File: src/rtl/axil_memory_arbiter_pkg.sv
// axil_memory_arbiter_pkg: shared FSM state, port index and AXI response encodings for the memory arbiter
package axil_memory_arbiter_pkg;
    typedef enum logic [2:0] {
        ARB_IDLE,
        ARB_RD_ADDR,
        ARB_RD_RESP,
        ARB_WR_REQ,
        ARB_WR_RESP
    } arb_state_t;
    localparam int PORT_INSTR = 0;
    localparam int PORT_DATA = 1;
    localparam logic [1:0] RESP_OKAY = 2'b00;
    localparam logic [1:0] RESP_EXOKAY = 2'b01;
    localparam logic [1:0] RESP_SLVERR = 2'b10;
    localparam logic [1:0] RESP_DECERR = 2'b11;
endpackage

File: src/rtl/round_robin_arbiter_2.sv
// round_robin_arbiter_2: two-way round-robin pick; ptr = 0 favours instr, 1 favours data on contention
module round_robin_arbiter_2
    import axil_memory_arbiter_pkg::*;
(
    input  logic [1:0] req,
    input  logic       ptr,
    output logic [1:0] grant,
    output logic       next_ptr
);
    always_comb begin
        grant = &req ? (ptr ? 2'b10 : 2'b01) : req;
        next_ptr = |grant ? grant[PORT_INSTR] : ptr;
    end
endmodule

File: src/rtl/axil_memory_arbiter.sv
// axil_memory_arbiter: serialises instr/data AXI-Lite transactions onto one memory slave, round-robin
module axil_memory_arbiter
    import axil_memory_arbiter_pkg::*;
#(
    parameter int ADDR_WIDTH = 32,
    parameter int DATA_WIDTH = 32,
    parameter int STRB_WIDTH = DATA_WIDTH / 8
) (
    input  logic                  i_Clock,
    input  logic                  i_Reset_N,
    input  logic [ADDR_WIDTH-1:0] s_instr_axil_araddr,
    input  logic [ADDR_WIDTH-1:0] s_instr_axil_awaddr,
    input  logic [DATA_WIDTH-1:0] s_instr_axil_wdata,
    input  logic [STRB_WIDTH-1:0] s_instr_axil_wstrb,
    input  logic                  s_instr_axil_arvalid,
    input  logic                  s_instr_axil_awvalid,
    input  logic                  s_instr_axil_wvalid,
    input  logic                  s_instr_axil_rready,
    input  logic                  s_instr_axil_bready,
    output logic                  s_instr_axil_arready,
    output logic                  s_instr_axil_awready,
    output logic                  s_instr_axil_wready,
    output logic                  s_instr_axil_rvalid,
    output logic                  s_instr_axil_bvalid,
    output logic [DATA_WIDTH-1:0] s_instr_axil_rdata,
    output logic [1:0]            s_instr_axil_bresp,
    input  logic [ADDR_WIDTH-1:0] s_data_axil_araddr,
    input  logic [ADDR_WIDTH-1:0] s_data_axil_awaddr,
    input  logic [DATA_WIDTH-1:0] s_data_axil_wdata,
    input  logic [STRB_WIDTH-1:0] s_data_axil_wstrb,
    input  logic                  s_data_axil_arvalid,
    input  logic                  s_data_axil_awvalid,
    input  logic                  s_data_axil_wvalid,
    input  logic                  s_data_axil_rready,
    input  logic                  s_data_axil_bready,
    output logic                  s_data_axil_arready,
    output logic                  s_data_axil_awready,
    output logic                  s_data_axil_wready,
    output logic                  s_data_axil_rvalid,
    output logic                  s_data_axil_bvalid,
    output logic [DATA_WIDTH-1:0] s_data_axil_rdata,
    output logic [1:0]            s_data_axil_bresp,
    output logic [ADDR_WIDTH-1:0] m_axil_araddr,
    output logic [ADDR_WIDTH-1:0] m_axil_awaddr,
    output logic [DATA_WIDTH-1:0] m_axil_wdata,
    output logic [STRB_WIDTH-1:0] m_axil_wstrb,
    output logic                  m_axil_arvalid,
    output logic                  m_axil_awvalid,
    output logic                  m_axil_wvalid,
    output logic                  m_axil_rready,
    output logic                  m_axil_bready,
    input  logic                  m_axil_arready,
    input  logic                  m_axil_awready,
    input  logic                  m_axil_wready,
    input  logic                  m_axil_rvalid,
    input  logic                  m_axil_bvalid,
    input  logic [DATA_WIDTH-1:0] m_axil_rdata,
    input  logic [1:0]            m_axil_bresp,
    output logic [1:0]            o_Grant
);
    arb_state_t state, state_next;
    logic [1:0] grant, rr_grant, req;
    logic ptr, rr_next_ptr, is_write, aw_done, w_done;
    logic sel, any, rd_addr, rd_resp, wr_req, wr_resp, aw_fire, w_fire;
    logic gi, gd;
    assign req = {s_data_axil_arvalid | s_data_axil_awvalid, s_instr_axil_arvalid | s_instr_axil_awvalid};
    assign is_write = rr_grant[PORT_DATA] ? s_data_axil_awvalid : s_instr_axil_awvalid;
    assign o_Grant = grant;
    round_robin_arbiter_2 u_rr (
        .req      (req),
        .ptr      (ptr),
        .grant    (rr_grant),
        .next_ptr (rr_next_ptr)
    );
    always_comb begin
        sel = grant[PORT_DATA];
        any = |grant;
        gi = grant[PORT_INSTR];
        gd = grant[PORT_DATA];
        rd_addr = state == ARB_RD_ADDR;
        rd_resp = state == ARB_RD_RESP;
        wr_req = state == ARB_WR_REQ;
        wr_resp = state == ARB_WR_RESP;
        m_axil_araddr = any ? (sel ? s_data_axil_araddr : s_instr_axil_araddr) : '0;
        m_axil_awaddr = any ? (sel ? s_data_axil_awaddr : s_instr_axil_awaddr) : '0;
        m_axil_wdata = any ? (sel ? s_data_axil_wdata : s_instr_axil_wdata) : '0;
        m_axil_wstrb = any ? (sel ? s_data_axil_wstrb : s_instr_axil_wstrb) : '0;
        m_axil_arvalid = rd_addr & (sel ? s_data_axil_arvalid : s_instr_axil_arvalid);
        m_axil_awvalid = wr_req & ~aw_done & (sel ? s_data_axil_awvalid : s_instr_axil_awvalid);
        m_axil_wvalid = wr_req & ~w_done & (sel ? s_data_axil_wvalid : s_instr_axil_wvalid);
        m_axil_rready = rd_resp & (sel ? s_data_axil_rready : s_instr_axil_rready);
        m_axil_bready = wr_resp & (sel ? s_data_axil_bready : s_instr_axil_bready);
        aw_fire = m_axil_awvalid & m_axil_awready;
        w_fire = m_axil_wvalid & m_axil_wready;
        s_instr_axil_arready = gi & rd_addr & m_axil_arready;
        s_instr_axil_awready = gi & wr_req & ~aw_done & m_axil_awready;
        s_instr_axil_wready = gi & wr_req & ~w_done & m_axil_wready;
        s_instr_axil_rvalid = gi & rd_resp & m_axil_rvalid;
        s_instr_axil_bvalid = gi & wr_resp & m_axil_bvalid;
        s_instr_axil_rdata = gi ? m_axil_rdata : '0;
        s_instr_axil_bresp = gi ? m_axil_bresp : RESP_OKAY;
        s_data_axil_arready = gd & rd_addr & m_axil_arready;
        s_data_axil_awready = gd & wr_req & ~aw_done & m_axil_awready;
        s_data_axil_wready = gd & wr_req & ~w_done & m_axil_wready;
        s_data_axil_rvalid = gd & rd_resp & m_axil_rvalid;
        s_data_axil_bvalid = gd & wr_resp & m_axil_bvalid;
        s_data_axil_rdata = gd ? m_axil_rdata : '0;
        s_data_axil_bresp = gd ? m_axil_bresp : RESP_OKAY;
    end
    always_comb begin
        state_next = state;
        unique case (state)
            ARB_IDLE:    state_next = |rr_grant ? (is_write ? ARB_WR_REQ : ARB_RD_ADDR) : ARB_IDLE;
            ARB_RD_ADDR: state_next = (m_axil_arvalid & m_axil_arready) ? ARB_RD_RESP : ARB_RD_ADDR;
            ARB_RD_RESP: state_next = (m_axil_rvalid & m_axil_rready) ? ARB_IDLE : ARB_RD_RESP;
            ARB_WR_REQ:  state_next = ((aw_done | aw_fire) & (w_done | w_fire)) ? ARB_WR_RESP : ARB_WR_REQ;
            ARB_WR_RESP: state_next = (m_axil_bvalid & m_axil_bready) ? ARB_IDLE : ARB_WR_RESP;
            default:     state_next = ARB_IDLE;
        endcase
    end
    always_ff @(posedge i_Clock) begin
        if (!i_Reset_N) state <= ARB_IDLE;
        else state <= state_next;
    end
    always_ff @(posedge i_Clock) begin
        if (!i_Reset_N) begin
            grant <= '0;
            ptr <= 1'(PORT_INSTR);
            aw_done <= 1'b0;
            w_done <= 1'b0;
        end else begin
            if (state == ARB_IDLE && |rr_grant) begin
                grant <= rr_grant;
                ptr <= rr_next_ptr;
            end else if (state_next == ARB_IDLE) begin
                grant <= '0;
            end
            aw_done <= wr_req & (state_next == ARB_WR_REQ) & (aw_done | aw_fire);
            w_done <= wr_req & (state_next == ARB_WR_REQ) & (w_done | w_fire);
        end
    end
    // Upstream masters may not withdraw a valid before its handshake
    a_ar_hold: assert property (@(posedge i_Clock) disable iff (!i_Reset_N)
        (m_axil_arvalid && !m_axil_arready) |=> m_axil_arvalid);
    a_aw_hold: assert property (@(posedge i_Clock) disable iff (!i_Reset_N)
        (m_axil_awvalid && !m_axil_awready) |=> m_axil_awvalid);
    a_w_hold: assert property (@(posedge i_Clock) disable iff (!i_Reset_N)
        (m_axil_wvalid && !m_axil_wready) |=> m_axil_wvalid);
endmodule

File: config.mk
export PLATFORM = asap7
export DESIGN_NAME = axil_memory_arbiter
export DESIGN_NICKNAME = d
export VERILOG_FILES = /design/src/rtl/axil_memory_arbiter_pkg.sv /design/src/rtl/round_robin_arbiter_2.sv /design/src/rtl/axil_memory_arbiter.sv
export SDC_FILE = /design/constraint.sdc
export NUM_CORES = 1
export LEC_CHECK = 0
export BUFFER_PORTS_ARGS = -buffer_cell BUFx4_ASAP7_75t_R
export CAP_MARGIN = 20
export CORE_AREA = 1 1 13.9 14.1
export CORNER = BC
export CTS_BUF_LIST = BUFx4_ASAP7_75t_R
export CTS_CLUSTER_DIAMETER = 50
export CTS_CLUSTER_SIZE = 25
export DETAILED_ROUTE_END_ITERATION = 12
export DIE_AREA = 0 0 14.9 15.1
export GPL_TIMING_DRIVEN = 0
export MAX_ROUTING_LAYER = M5
export PLACE_DENSITY = 0.64
export SLEW_MARGIN = 40
export SYNTH_ARGS = -nofsm -noshare
export SYNTH_HDL_FRONTEND = slang
export SYNTH_SLANG_ARGS = --single-unit
File: constraint.sdc
# times in ps, capacitances in fF
create_clock -name i_Clock -period 164 [get_ports i_Clock]
set_input_delay 8.2 -clock i_Clock [delete_from_list [all_inputs] [get_ports i_Clock]]
set_output_delay 8.2 -clock i_Clock [all_outputs]
set_load 2 [all_outputs]
* Word level (Yosys, flattened, before mapping)
Index checks and enable logic that the tools add are counted.
** Cells by class
- Equal/unequal tests :: 5
- Muxes and demuxes :: 29
- Bitwise logic cells :: 44
- Reductions and logical operators :: 8
** Operators with widths (count)
- $mux 32 :: 8
- $and 1x1->1 :: 38
- $mux 2 :: 10
- $pmux 3 s5 :: 1
- $eq 3x2->1 const B :: 3
- $mux 4 :: 2
- $logic_not 3->1 :: 2
- $mux 1 :: 6
- $mux 3 :: 2
- $or 1x1->1 :: 4
- $reduce_and 2->1 :: 2
- $reduce_or 2->1 :: 2
- $eq 3x1->1 const B :: 1
- $eq 3x3->1 const B :: 1
- $not 1->1 :: 2
- $reduce_bool 2->1 :: 1
- $logic_and 1x1->1 :: 1
** Word-level totals
- Register bits :: 8
- Bits of input ports :: 251
- Output and inout port bits :: 185
- Word-level logic and storage cells :: 91

* Longest topological paths before layout
Gate-level depths: netlist of run 1.
- Depth after elaboration :: 11
- Mapped depth :: 6
- Mapped depth without buffers :: 5

* Hierarchy
From an unflattened synthesis of run 1, not the netlist that was laid out.
** Second synthesis, totals
- Cells, all modules :: 289
- Area total of the unflattened synthesis :: 31.201 µm²
** By module, submodules not included
- axil_memory_arbiter :: instances 1, cells each 283, area each 30.574 µm², sequential area each 2.333 µm²
- round_robin_arbiter_2 :: instances 1, cells each 6, area each 0.627 µm², sequential area each 0.000 µm²

* Worst setup path before layout of run 1
No wires, ideal clock.
- Path kind :: register to register
- Start :: reg grant[1] (netlist: o_Grant[1])
- End :: reg grant[1] (netlist: o_Grant[1])
- Setup time :: 8.4 ps
- Data arrival time :: 158.2 ps
- Data required time :: 155.6 ps
- Setup slack :: -2.6 ps
- Cell stages (with the launch flop) :: 7
- Buffers on the path :: 1
- Period minus slack after synthesis :: 166.6 ps
- Cells stage by stage :: DFFHQNx1 -> INVx2 -> BUFx6f -> AO21x2 -> AOI211x1 -> OR4x1 -> OA31x2
** Between the ends
- Word-level cells in the longest chain between the ends :: 9
- Elaborated cells between the ends (all ways) :: 25
- Classes of those cells :: 10 x mux; 13 x bitwise; 2 x reduce/logical
** RTL lines
- start: declaration :: RTL line axil_memory_arbiter.sv:62 : logic [1:0] grant, rr_grant, req;
- start signal: assignment :: RTL line axil_memory_arbiter.sv:133 : grant <= rr_grant;
- $mux 1, on equally long branches :: RTL line axil_memory_arbiter.sv:89, axil_memory_arbiter.sv:90
- $and 1x1->1, on equally long branches :: RTL line axil_memory_arbiter.sv:89, axil_memory_arbiter.sv:90
- $and 1x1->1, on equally long branches :: RTL line axil_memory_arbiter.sv:93, axil_memory_arbiter.sv:94
- $or 1x1->1 :: RTL line axil_memory_arbiter.sv:116 : ARB_WR_REQ: state_next = ((aw_done | aw_fire) & (w_done | w_fire)) ? ARB_WR_RESP : ARB_WR_REQ;
- $and 1x1->1 :: RTL line axil_memory_arbiter.sv:116
- $mux 3 :: RTL line axil_memory_arbiter.sv:116
- $pmux 3 s5 * :: RTL line axil_memory_arbiter.sv:112 : unique case (state)
- $logic_not 3->1 * :: RTL line axil_memory_arbiter.sv:135 : end else if (state_next == ARB_IDLE) begin
- $reduce_bool 2->1 (no line) *
Mark *: on every way between the ends. The rest lies on a longest branch, timed or not.
A chain may end at the register's enable or synchronous reset.

* Worst setup path in the final report of run 1
- Start :: reg grant[1] (netlist: o_Grant[1])
- End :: out m_axil_awaddr[19]
** Between the ends
- Word-level cells in the longest chain between the ends :: 2
- Elaborated cells between the ends (all ways) :: 3
- Classes of those cells :: 2 x mux; 1 x reduce/logical
** RTL lines
- $mux 32 or $reduce_or 2->1 (tied branches) :: RTL line axil_memory_arbiter.sv:85, axil_memory_arbiter.sv:77
- $mux 32 * :: RTL line axil_memory_arbiter.sv:85 : m_axil_awaddr = any ? (sel ? s_data_axil_awaddr : s_instr_axil_awaddr) : '0;
- end: declaration :: RTL line axil_memory_arbiter.sv:44 : output logic [ADDR_WIDTH-1:0] m_axil_awaddr,
Marks and branches as above.

==> reports/metrics.cfg, run 1 <==
[worst_setup_path]
cp.depth=6
start_kind=flop
path_cells=INVx2 -> BUFx6f -> BUFx12f -> BUFx12f -> AO22x1 -> BUFx4
r2r_end=state[2]$_SDFF_PN0_
crit_type=flop to output port
crit_end=m_axil_awaddr[19]
reg2reg_from=o_Grant[1]$_SDFFE_PN0P_
critPathSlowestCell=DFFHQNx2
cp-startpoint=o_Grant[1]$_SDFFE_PN0P_
max_stage_delay_ps=47
crit_top_cell=BUFx12f
cp-end-kind=output port
critical_path_arrival_ps=186
cp_top_family=buffers and inverters
ff2ff_setup_slack_ps=-25
path_max_fanout=10
rr_worst_depth=7
cp_num_buf_inv=5
cp_data_required_time_ps=156

[sta]
drv_slew=0
period_share=1.18
layout_min_cycle_time_ps=194
tightest_slew_ps=30.5
slew_headroom=0.905
worst_hold_slack_ps=6.76
final-setup-viol-count=188
fin_skew_ps=0.749
clock.fmax_mhz=5160
finalHoldViolCount=0
layout_setup_ws_ps=-29.7
rsz0062_at_grt=true

[detailed_routing]
wl_m2_microns=728
first_pass_iters=3
wl_m3_microns=941
drtIter0Drc=45
ant_nets=0
via_per_inst=6.34
dr_wl_m4_microns=417
wirelength_microns=2340
wl_per_cell_microns=2.75
drcViolationCount=0
via_count=5412

[clock_network]
cts_max_path_buffers=2
clkSinkCount=8
numCtsBuffers=3
cts_root_buf=BUFx4
clk_pin_slew_ps=11
cts_htree_levels=1
cts_tree=built
clkLatencyLatePin_ps=35

[finish]
nets=1009
final_util=0.570
n_antenna_cell=0
post-route-cell-area_sq_um=95.0
area_growth_pct=208
drive_above_1_share=0.871

[global_routing]
m4_usage=0.100
first_global_vias=5538
grt_remaining_overflow=0
busiest_layer=M2
grt_use_m3=0.211
grtUsagem2=0.215
grt_pass1_wl_microns=3330
grt_util_all_layers=0.155
grt_max_degree=11

[place]
place.gp.congestion=0.691
dp_slack_ps=-28.5
dp.final_hpwl_microns=1960
port_buffers=435
post_dp_cell_area_sq_um=78.0

[outcome]
violations=negative setup slack
status=finished, violations left

[logic_synthesis]
synth_area_leaders=AO22x1, AND2x2, DFFHQNx1, BUFx2, AND3x1
synth_common_cells=AO22x1, AND2x2, BUFx2
syn_nets=534
synth_top_area_share=0.426
ys_types=23
async_reset_ff_frac=0
yosys.cell_count.top_type=AO22x1
syn-cell-area_sq_um=30.8
yosys_warnings=1
synth-seq-area-share=0.0757
syn-instance-count=283
synth_seq_cells=8
synth_top_area_cell=AO22x1
syn_avg_cell_area_sq_um=0.109
dominantRegCellSynth=DFFHQNx1

[floorplan]
io-pin-count=436
dieArea_sq_um=225
start_util=0.185
dieHeight_microns=15.1
core_area_sq_um=167
num_rows=48
die_w_microns=14.9

[pwr]
power.total_mw=3.89
p_leak_nw=80.1
ir_drop_uv=8050
p_per_area_nw_per_um2=41000

[job]
cap_violations=0

[min_path]
hold_class=input pin to flop

## layout by cell type (no fill, tap or decap)
cell,instances
AND2x2,35
AND2x4,47
AND2x6,1
AND3x1,11
AND3x4,1
AND4x1,7
AO21x1,5
AO21x2,2
AO221x1,1
AO22x1,49
AO22x2,51
AO32x1,1
AOI211x1,2
AOI21x1,1
BUFx12f,19
BUFx2,7
BUFx3,9
BUFx4,318
BUFx4f,27
BUFx6f,122
DFFHQNx1,4
DFFHQNx2,4
INVx1,7
INVx2,4
NAND2x1,2
NOR2x1,3
OA211x2,4
OA21x2,4
OA31x2,2
OR2x2,2
OR3x1,3
OR4x1,2
## where the power goes
part,switching (mW),internal [mW],total [mW]
sequential,0.0211,0.113,0.134
clock,0.0291,0.0578,0.0869
combinational,1.33,2.34,3.67
total,1.38,2.51,3.89
## worst register-to-register path, stage delays in order (launching register included)
cell	delay [ps]
DFFHQNx2	48
BUFx6f	20
BUFx12f	14
AND2x4	15
AO21x2	21
AO21x1	16
AO32x1	31
AND2x2	21
## worst min-delay path by stage
stage | slack, ps | startpoint | cells after the start | to
4_1_cts | 6 | i_Reset_N | 3 | aw_done$_SDFF_PN0_
3_5_place_dp | 31 | i_Reset_N | 2 | aw_done$_SDFF_PN0_
5_1_grt | 7 | i_Reset_N | 3 | aw_done$_SDFF_PN0_
3_3_place_gp | 31 | i_Reset_N | 2 | aw_done$_SDFF_PN0_
6_report | 7 | i_Reset_N | 3 | aw_done$_SDFF_PN0_
2_1_floorplan | 8 | i_Reset_N | 1 | aw_done$_SDFF_PN0_
## logic make-up (layout without fill, tap and decap cells)
family,count (synthesis),in the layout,synth area share
simple gates,112,114,0.322
compound gates,122,122,0.513
buf+inv,41,513,0.0894
flops,8,8,0.0757
## state kept, by name, summed over array words and instances, names as in the netlist
name	flops
state	3
o_Grant	2
aw_done	1
ptr	1
w_done	1
## cell type report
class | instances | area (sq um)
buffer | 29 | 5.44
clock buffer | 4 | 0.408
fill | 839 | 71.6
inverter | 11 | 0.539
multi-input combinational | 236 | 29.6
sequential | 8 | 2.39
tap | 96 | 2.80
timing repair buffer | 469 | 53.8
## through the flow
stage                     cells  setup TNS [ps]
after floorplan             283           -2.23
after global placement      814           -1809
after detailed placement    814           -1972
after CTS                   852           -4037
after global routing        853           -5082
final                       853           -3923
## metal layers
| layer | vias to the layer above | share of wire |
|---|---|---|
| M1 | 2024 | - |
| M2 | 2589 | 0.31 |
| M6 | 0 | 0 |
| M5 | 0 | 0.11 |
| M3 | 565 | 0.40 |
| M7 | - | 0 |
| M4 | 234 | 0.18 |
## what timing repair did
| action | CTS | global route |
|---|---|---|
| endpoints found under the setup margin | 190 | 192 |
| setup buffers | 15 | 4 |
| resized for setup | 316 | 148 |
| gates cloned | 18 | 1 |
| endpoints found under the hold margin | 5 | 0 |
| pin swaps | 32 | 37 |
| hold buffers | 1 | 0 |
No activity file was read; power rests on OpenSTA's default activity.
==> run 2, diff against run 1 <==
--- a/config.mk
+++ b/config.mk
@@ -7,16 +7,18 @@
 export LEC_CHECK = 0
 export BUFFER_PORTS_ARGS = -buffer_cell BUFx4_ASAP7_75t_R
 export CAP_MARGIN = 20
-export CORE_AREA = 1 1 13.9 14.1
+export CELL_PAD_IN_SITES_DETAIL_PLACEMENT = 1
+export CELL_PAD_IN_SITES_GLOBAL_PLACEMENT = 1
+export CORE_ASPECT_RATIO = 1.25
+export CORE_UTILIZATION = 16
 export CORNER = BC
 export CTS_BUF_LIST = BUFx4_ASAP7_75t_R
 export CTS_CLUSTER_DIAMETER = 50
 export CTS_CLUSTER_SIZE = 25
 export DETAILED_ROUTE_END_ITERATION = 12
-export DIE_AREA = 0 0 14.9 15.1
 export GPL_TIMING_DRIVEN = 0
 export MAX_ROUTING_LAYER = M5
-export PLACE_DENSITY = 0.64
+export PLACE_DENSITY_LB_ADDON = 0.1
 export SLEW_MARGIN = 40
 export SYNTH_ARGS = -nofsm -noshare
 export SYNTH_HDL_FRONTEND = slang
==> reports/metrics.cfg, run 2 (synthesized netlist as in run 1, its figures left out) <==
[finish]
drive_above_1_share=0.882
area_growth_pct=199
fin_cells=867
mostFrequentLayoutCells=BUFx4, BUFx6f, AO22x2, AND2x2, AO22x1
post-route-cell-area_sq_um=92.0
final_common_cell=BUFx4
nets=1005
n_antenna_cell=0
largest_reg_flops=3
max_flop_register=state

[sta]
fin_skew_ps=0.791
final.setup.tns_ps=-3358
tightest_slew_ps=30.5
rsz0062_at_grt=true
final-setup-viol-count=186
drv_slew=0
period_share=1.16
clock.fmax_mhz=5280
layout_min_cycle_time_ps=189
slew_headroom=0.905
finalHoldViolCount=0
worst_hold_slack_ps=6.68
layout_setup_ws_ps=-25.5

[worst_setup_path]
ff2ff_setup_slack_ps=-17
cp_data_required_time_ps=156
cp_num_buf_inv=3
cp_top_family=buffers and inverters
critPathSlowestCell=DFFHQNx2
r2r_end=o_Grant[0]$_SDFFE_PN0P_
rr_worst_depth=8
cp-startpoint=o_Grant[1]$_SDFFE_PN0P_
start_kind=flop
crit_type=flop to output port
crit_top_cell=BUFx6f
max_stage_delay_ps=46
cp-end-kind=output port
path_max_fanout=10
critical_path_arrival_ps=181
reg2reg_from=o_Grant[1]$_SDFFE_PN0P_
path_cells=BUFx6f -> AND2x4 -> BUFx6f -> AO22x1 -> BUFx4

[place]
dp.final_hpwl_microns=2220
place.gp.congestion=0.706
post_dp_cell_area_sq_um=78.5
port_buffers=435
dpl.cell_count=832

[floorplan]
die_w_microns=14.4
num_rows=57
io-pin-count=436
start_util=0.162
dieHeight_microns=17.5
core_area_sq_um=190
dieArea_sq_um=252

[pwr]
ir_drop_uv=6080
p_per_area_nw_per_um2=40500
p_leak_nw=74.6

[detailed_routing]
dr_wl_m4_microns=345
via_per_inst=6.32
drtIter0Drc=35
drcViolationCount=0
wl_per_cell_microns=3.00
wl_m3_microns=1110
via_count=5478
ant_nets=0
first_pass_iters=2
wirelength_microns=2600
wl_m2_microns=846
highest-signal-layer=M5

[min_path]
hold_class=input pin to flop
worstHoldEndpoint=ptr$_SDFFE_PN0P_
holdPathStages=3
holdCritStartpoint=i_Reset_N

[global_routing]
grt_pass1_wl_microns=3490
grt_util_all_layers=0.149
grt_remaining_overflow=0
first_global_vias=5351
grt_max_degree=11

[outcome]
violations=negative setup slack
status=finished, violations left

[clock_network]
numCtsBuffers=3
clk_pin_slew_ps=10
clkLatencyLatePin_ps=35
cts_max_path_buffers=2
cts_htree_levels=1
cts_root_buf=BUFx4
clkSinkCount=8
cts_tree=built

[job]
cap_violations=0

## run 2: worst max path at each step
stage	to	slack (ps)	cells after the start
after floorplan	o_Grant[0]$_SDFFE_PN0P_	-2	6
after global placement	s_data_axil_wready	-23	6
after detailed placement	s_data_axil_awready	-25	6
after CTS	s_data_axil_awready	-26	6
after global routing	s_data_axil_awready	-31	6
final	m_axil_awaddr[12]	-25	5
## run 2: repair_timing
action                     CTS  global route
cloned                       7             7
hold buffers                 1             0
resized for setup          190           190
setup endpoints to repair  189           190
pin swaps                    9            32
setup buffers                6            10
hold endpoints to repair     5             0
## run 2: cell type report
class / count / area [sq um]
fill: 1315 / 98.3
tap: 114 / 3.32
clock buffer: 4 / 0.408
timing repair buffer: 465 / 51.8
inverter: 11 / 0.554
sequential: 8 / 2.38
multi-input combinational: 235 / 28.5
buffer: 30 / 5.00
## run 2: worst min-delay path, stage by stage
cell and delay, ps:
BUFx2 10, BUFx4 20, OA21x2 13
## run 2: report_power, final
group	total [mW]	internal (mW)	leakage [nW]	switching [mW]
logic	3.51	2.21	72.9	1.30
clock network	0.0859	0.0577	0.304	0.0282
registers	0.130	0.111	1.42	0.0189
total	3.73	2.37	74.6	1.35
## run 2: metrics by stage
| step | util | total power [mW] | worst slack [ps] |
|---|---|---|---|
| after detailed placement | 0.413 | 2.71 | -25.2 |
| after CTS | 0.446 | 3.29 | -26.1 |
| after global routing | 0.484 | 3.84 | -30.8 |
| after global placement | 0.413 | 2.70 | -22.7 |
| after floorplan | - | 1.37 | -2.14 |
| final | 0.484 | 3.73 | -25.5 |
## run 2: layer usage
layer | GRT usage | up-vias
M1 | - | 2015
M2 | 0.214 | 2644
M3 | 0.215 | 564
M4 | 0.0694 | 255
M5 | 0.0663 | 0
M6 | - | 0
M7 | - | -
==> run 3, diff against run 2 <==
--- a/config.mk
+++ b/config.mk
@@ -19,7 +19,9 @@
 export GPL_TIMING_DRIVEN = 0
 export MAX_ROUTING_LAYER = M5
 export PLACE_DENSITY_LB_ADDON = 0.1
-export SLEW_MARGIN = 40
+export SLEW_MARGIN = 25
 export SYNTH_ARGS = -nofsm -noshare
 export SYNTH_HDL_FRONTEND = slang
+export SYNTH_HIERARCHICAL = 1
+export SYNTH_MINIMUM_KEEP_SIZE = 0
 export SYNTH_SLANG_ARGS = --single-unit
==> reports/metrics.cfg, run 3 <==
[logic_synthesis]
synth_seq_cells=8
syn_nets=540
syn-instance-count=289
syn-cell-area_sq_um=31.2
synth_top_area_cell=AO22x1
synth_area_leaders=AO22x1, AND2x2, DFFHQNx1, BUFx2, AND3x1
yosys.cell_count.top_type=AO22x1
dominantRegCellSynth=DFFHQNx1
ys_types=27
yosys_warnings=33
synth-seq-area-share=0.0748
synth_top_area_share=0.421
syn_avg_cell_area_sq_um=0.108
synth_common_cells=AO22x1, AND2x2, BUFx2
async_reset_ff_frac=0

[detailed_routing]
drcViolationCount=0
first_pass_iters=3
wl_per_cell_microns=2.96
drtIter0Drc=67
wirelength_microns=2590
via_count=5522
via_per_inst=6.31
ant_nets=0

[sta]
slew_headroom=0.907
period_share=1.15
clock.fmax_mhz=5320
final.setup.tns_ps=-2820
worst_hold_slack_ps=4.07
tightest_slew_ps=29.8
drv_slew=0
layout_min_cycle_time_ps=188
final-setup-viol-count=154
fin_skew_ps=0.744
layout_setup_ws_ps=-23.8
finalHoldViolCount=0
rsz0062_at_grt=true

[global_routing]
grt_util_all_layers=0.148
grt_remaining_overflow=0
grt_pass1_wl_microns=3510
grt_max_degree=11
first_global_vias=5472

[finish]
drive_above_1_share=0.924
max_flop_register=state
fill_cells=1326
nets=1014
mostFrequentLayoutCells=BUFx4, BUFx6f, AO22x2, AND2x2, BUFx4f
seq_area_sq_um=2.36
n_antenna_cell=0
final_common_cell=BUFx4
multi_input_area_sq_um=28.8
area_growth_pct=202
largest_reg_flops=3

[floorplan]
start_util=0.163
dieArea_sq_um=255
io-pin-count=436
num_rows=57
dieHeight_microns=17.6
core_area_sq_um=191
die_w_microns=14.5

[worst_setup_path]
path_cells=INVx2 -> BUFx6f -> BUFx12f -> BUFx6f -> AO22x1 -> BUFx4
reg2reg_from=o_Grant[1]$_SDFFE_PN0P_
max_stage_delay_ps=45
cp_num_buf_inv=5
critical_path_arrival_ps=180
start_kind=flop
cp-end-kind=output port
cp_data_required_time_ps=156
critPathSlowestCell=DFFHQNx2
ff2ff_setup_slack_ps=-24
crit_type=flop to output port
path_max_fanout=10
crit_top_cell=BUFx6f
cp-startpoint=o_Grant[1]$_SDFFE_PN0P_
cp_top_family=buffers and inverters

[clock_network]
numCtsBuffers=3
clkSinkCount=8
cts_max_path_buffers=2
clkLatencyLatePin_ps=34
cts_tree=built
cts_htree_levels=1
cts_root_buf=BUFx4
clk_pin_slew_ps=10

[min_path]
hold_class=input pin to flop
holdCritStartpoint=m_axil_bvalid

[pwr]
pwr-share-clk=0.020
swShare=0.360
p_sw_mw=1.25
p_int_mw=2.21
p_comb_frac=0.943
seqPwrFrac=0.037
ir_drop_uv=6120
p_per_area_nw_per_um2=36700
p_leak_nw=78.5

[outcome]
status=finished, violations left
violations=negative setup slack

[place]
port_buffers=434
place.gp.congestion=0.693
dp.final_hpwl_microns=2170

[job]
cap_violations=0

==> run 3: power groups by stage <==
| stage | clock, mW | combinational, mW | sequential (mW) |
|---|---|---|---|
| 2_1_floorplan | 0 | 1.11 | 0.129 |
| 3_3_place_gp | 0 | 2.27 | 0.132 |
| 3_5_place_dp | 0 | 2.28 | 0.132 |
| 4_1_cts | 0.0698 | 3.10 | 0.129 |
| 5_1_grt | 0.0730 | 3.36 | 0.130 |
| 6_report | 0.0693 | 3.26 | 0.128 |
==> run 3: logic make-up (layout without fill, tap and decap cells) <==
kind of cell | Yosys count | count (layout) | synth area share
DFF | 8 | 8 | 0.0748
buffers and inverters | 44 | 514 | 0.0986
AOI/OAI and AO/OA | 123 | 123 | 0.500
and+or+nand+nor | 114 | 116 | 0.327
==> run 3: timing repair <==
action	CTS	global route
endpoints found under the hold margin	5	0
gates cloned	15	3
hold buffers	1	0
setup buffers	11	5
endpoints found under the setup margin	158	186
resized for setup	396	72
pin swaps	13	19
==> run 3: metal layers <==
layer	wire length, microns	up-vias	track usage
M7	0	-	-
M5	334	0	0.0689
M3	1070	571	0.216
M4	339	269	0.0572
M6	0	0	-
M1	-	2032	-
M2	852	2650	0.218
==> run 3: worst register-to-register path: stages, from the launching register on <==
cell      delay [ps]
DFFHQNx2          45
BUFx6f            18
BUFx12f           15
AND2x4            13
AO21x1            13
BUFx3             13
AOI211x1          17
OR3x1             26
AO32x1            22
==> run 3: layout make-up <==
cell class              instances  share of cell area
repair buffers                467               0.566
flip-flops and latches          8              0.0251
well taps                     114              0.0353
plain buffers                  33              0.0573
inverters                      11             0.00666
clock buffers                   3             0.00325
multi-input cells             239               0.306
==> run 3: final timing paths <==
| check | endpoint | cells past startpoint |
|---|---|---|
| setup / recovery | m_axil_wdata[1] | 6 |
| hold / removal | state[2]$_SDFF_PN0_ | 3 |
| setup reg to reg | o_Grant[1]$_SDFFE_PN0P_ | 8 |
| hold reg to reg | ptr$_SDFFE_PN0P_ | 2 |
==> run 3: stage by stage <==
step | cell area, sq um | std cells | util | worst slack, ps | power, mW
final | 94.1 | 875 | 0.493 | -23.8 | 3.46
after CTS | 91.4 | 867 | 0.478 | -25.3 | 3.30
after detailed placement | 78.8 | 837 | 0.412 | -22.2 | 2.41
after floorplan | 31.2 | 289 | - | 4.55 | 1.24
after global routing | 94.1 | 875 | 0.493 | -30.0 | 3.56
after global placement | 78.8 | 837 | 0.412 | -21.6 | 2.40
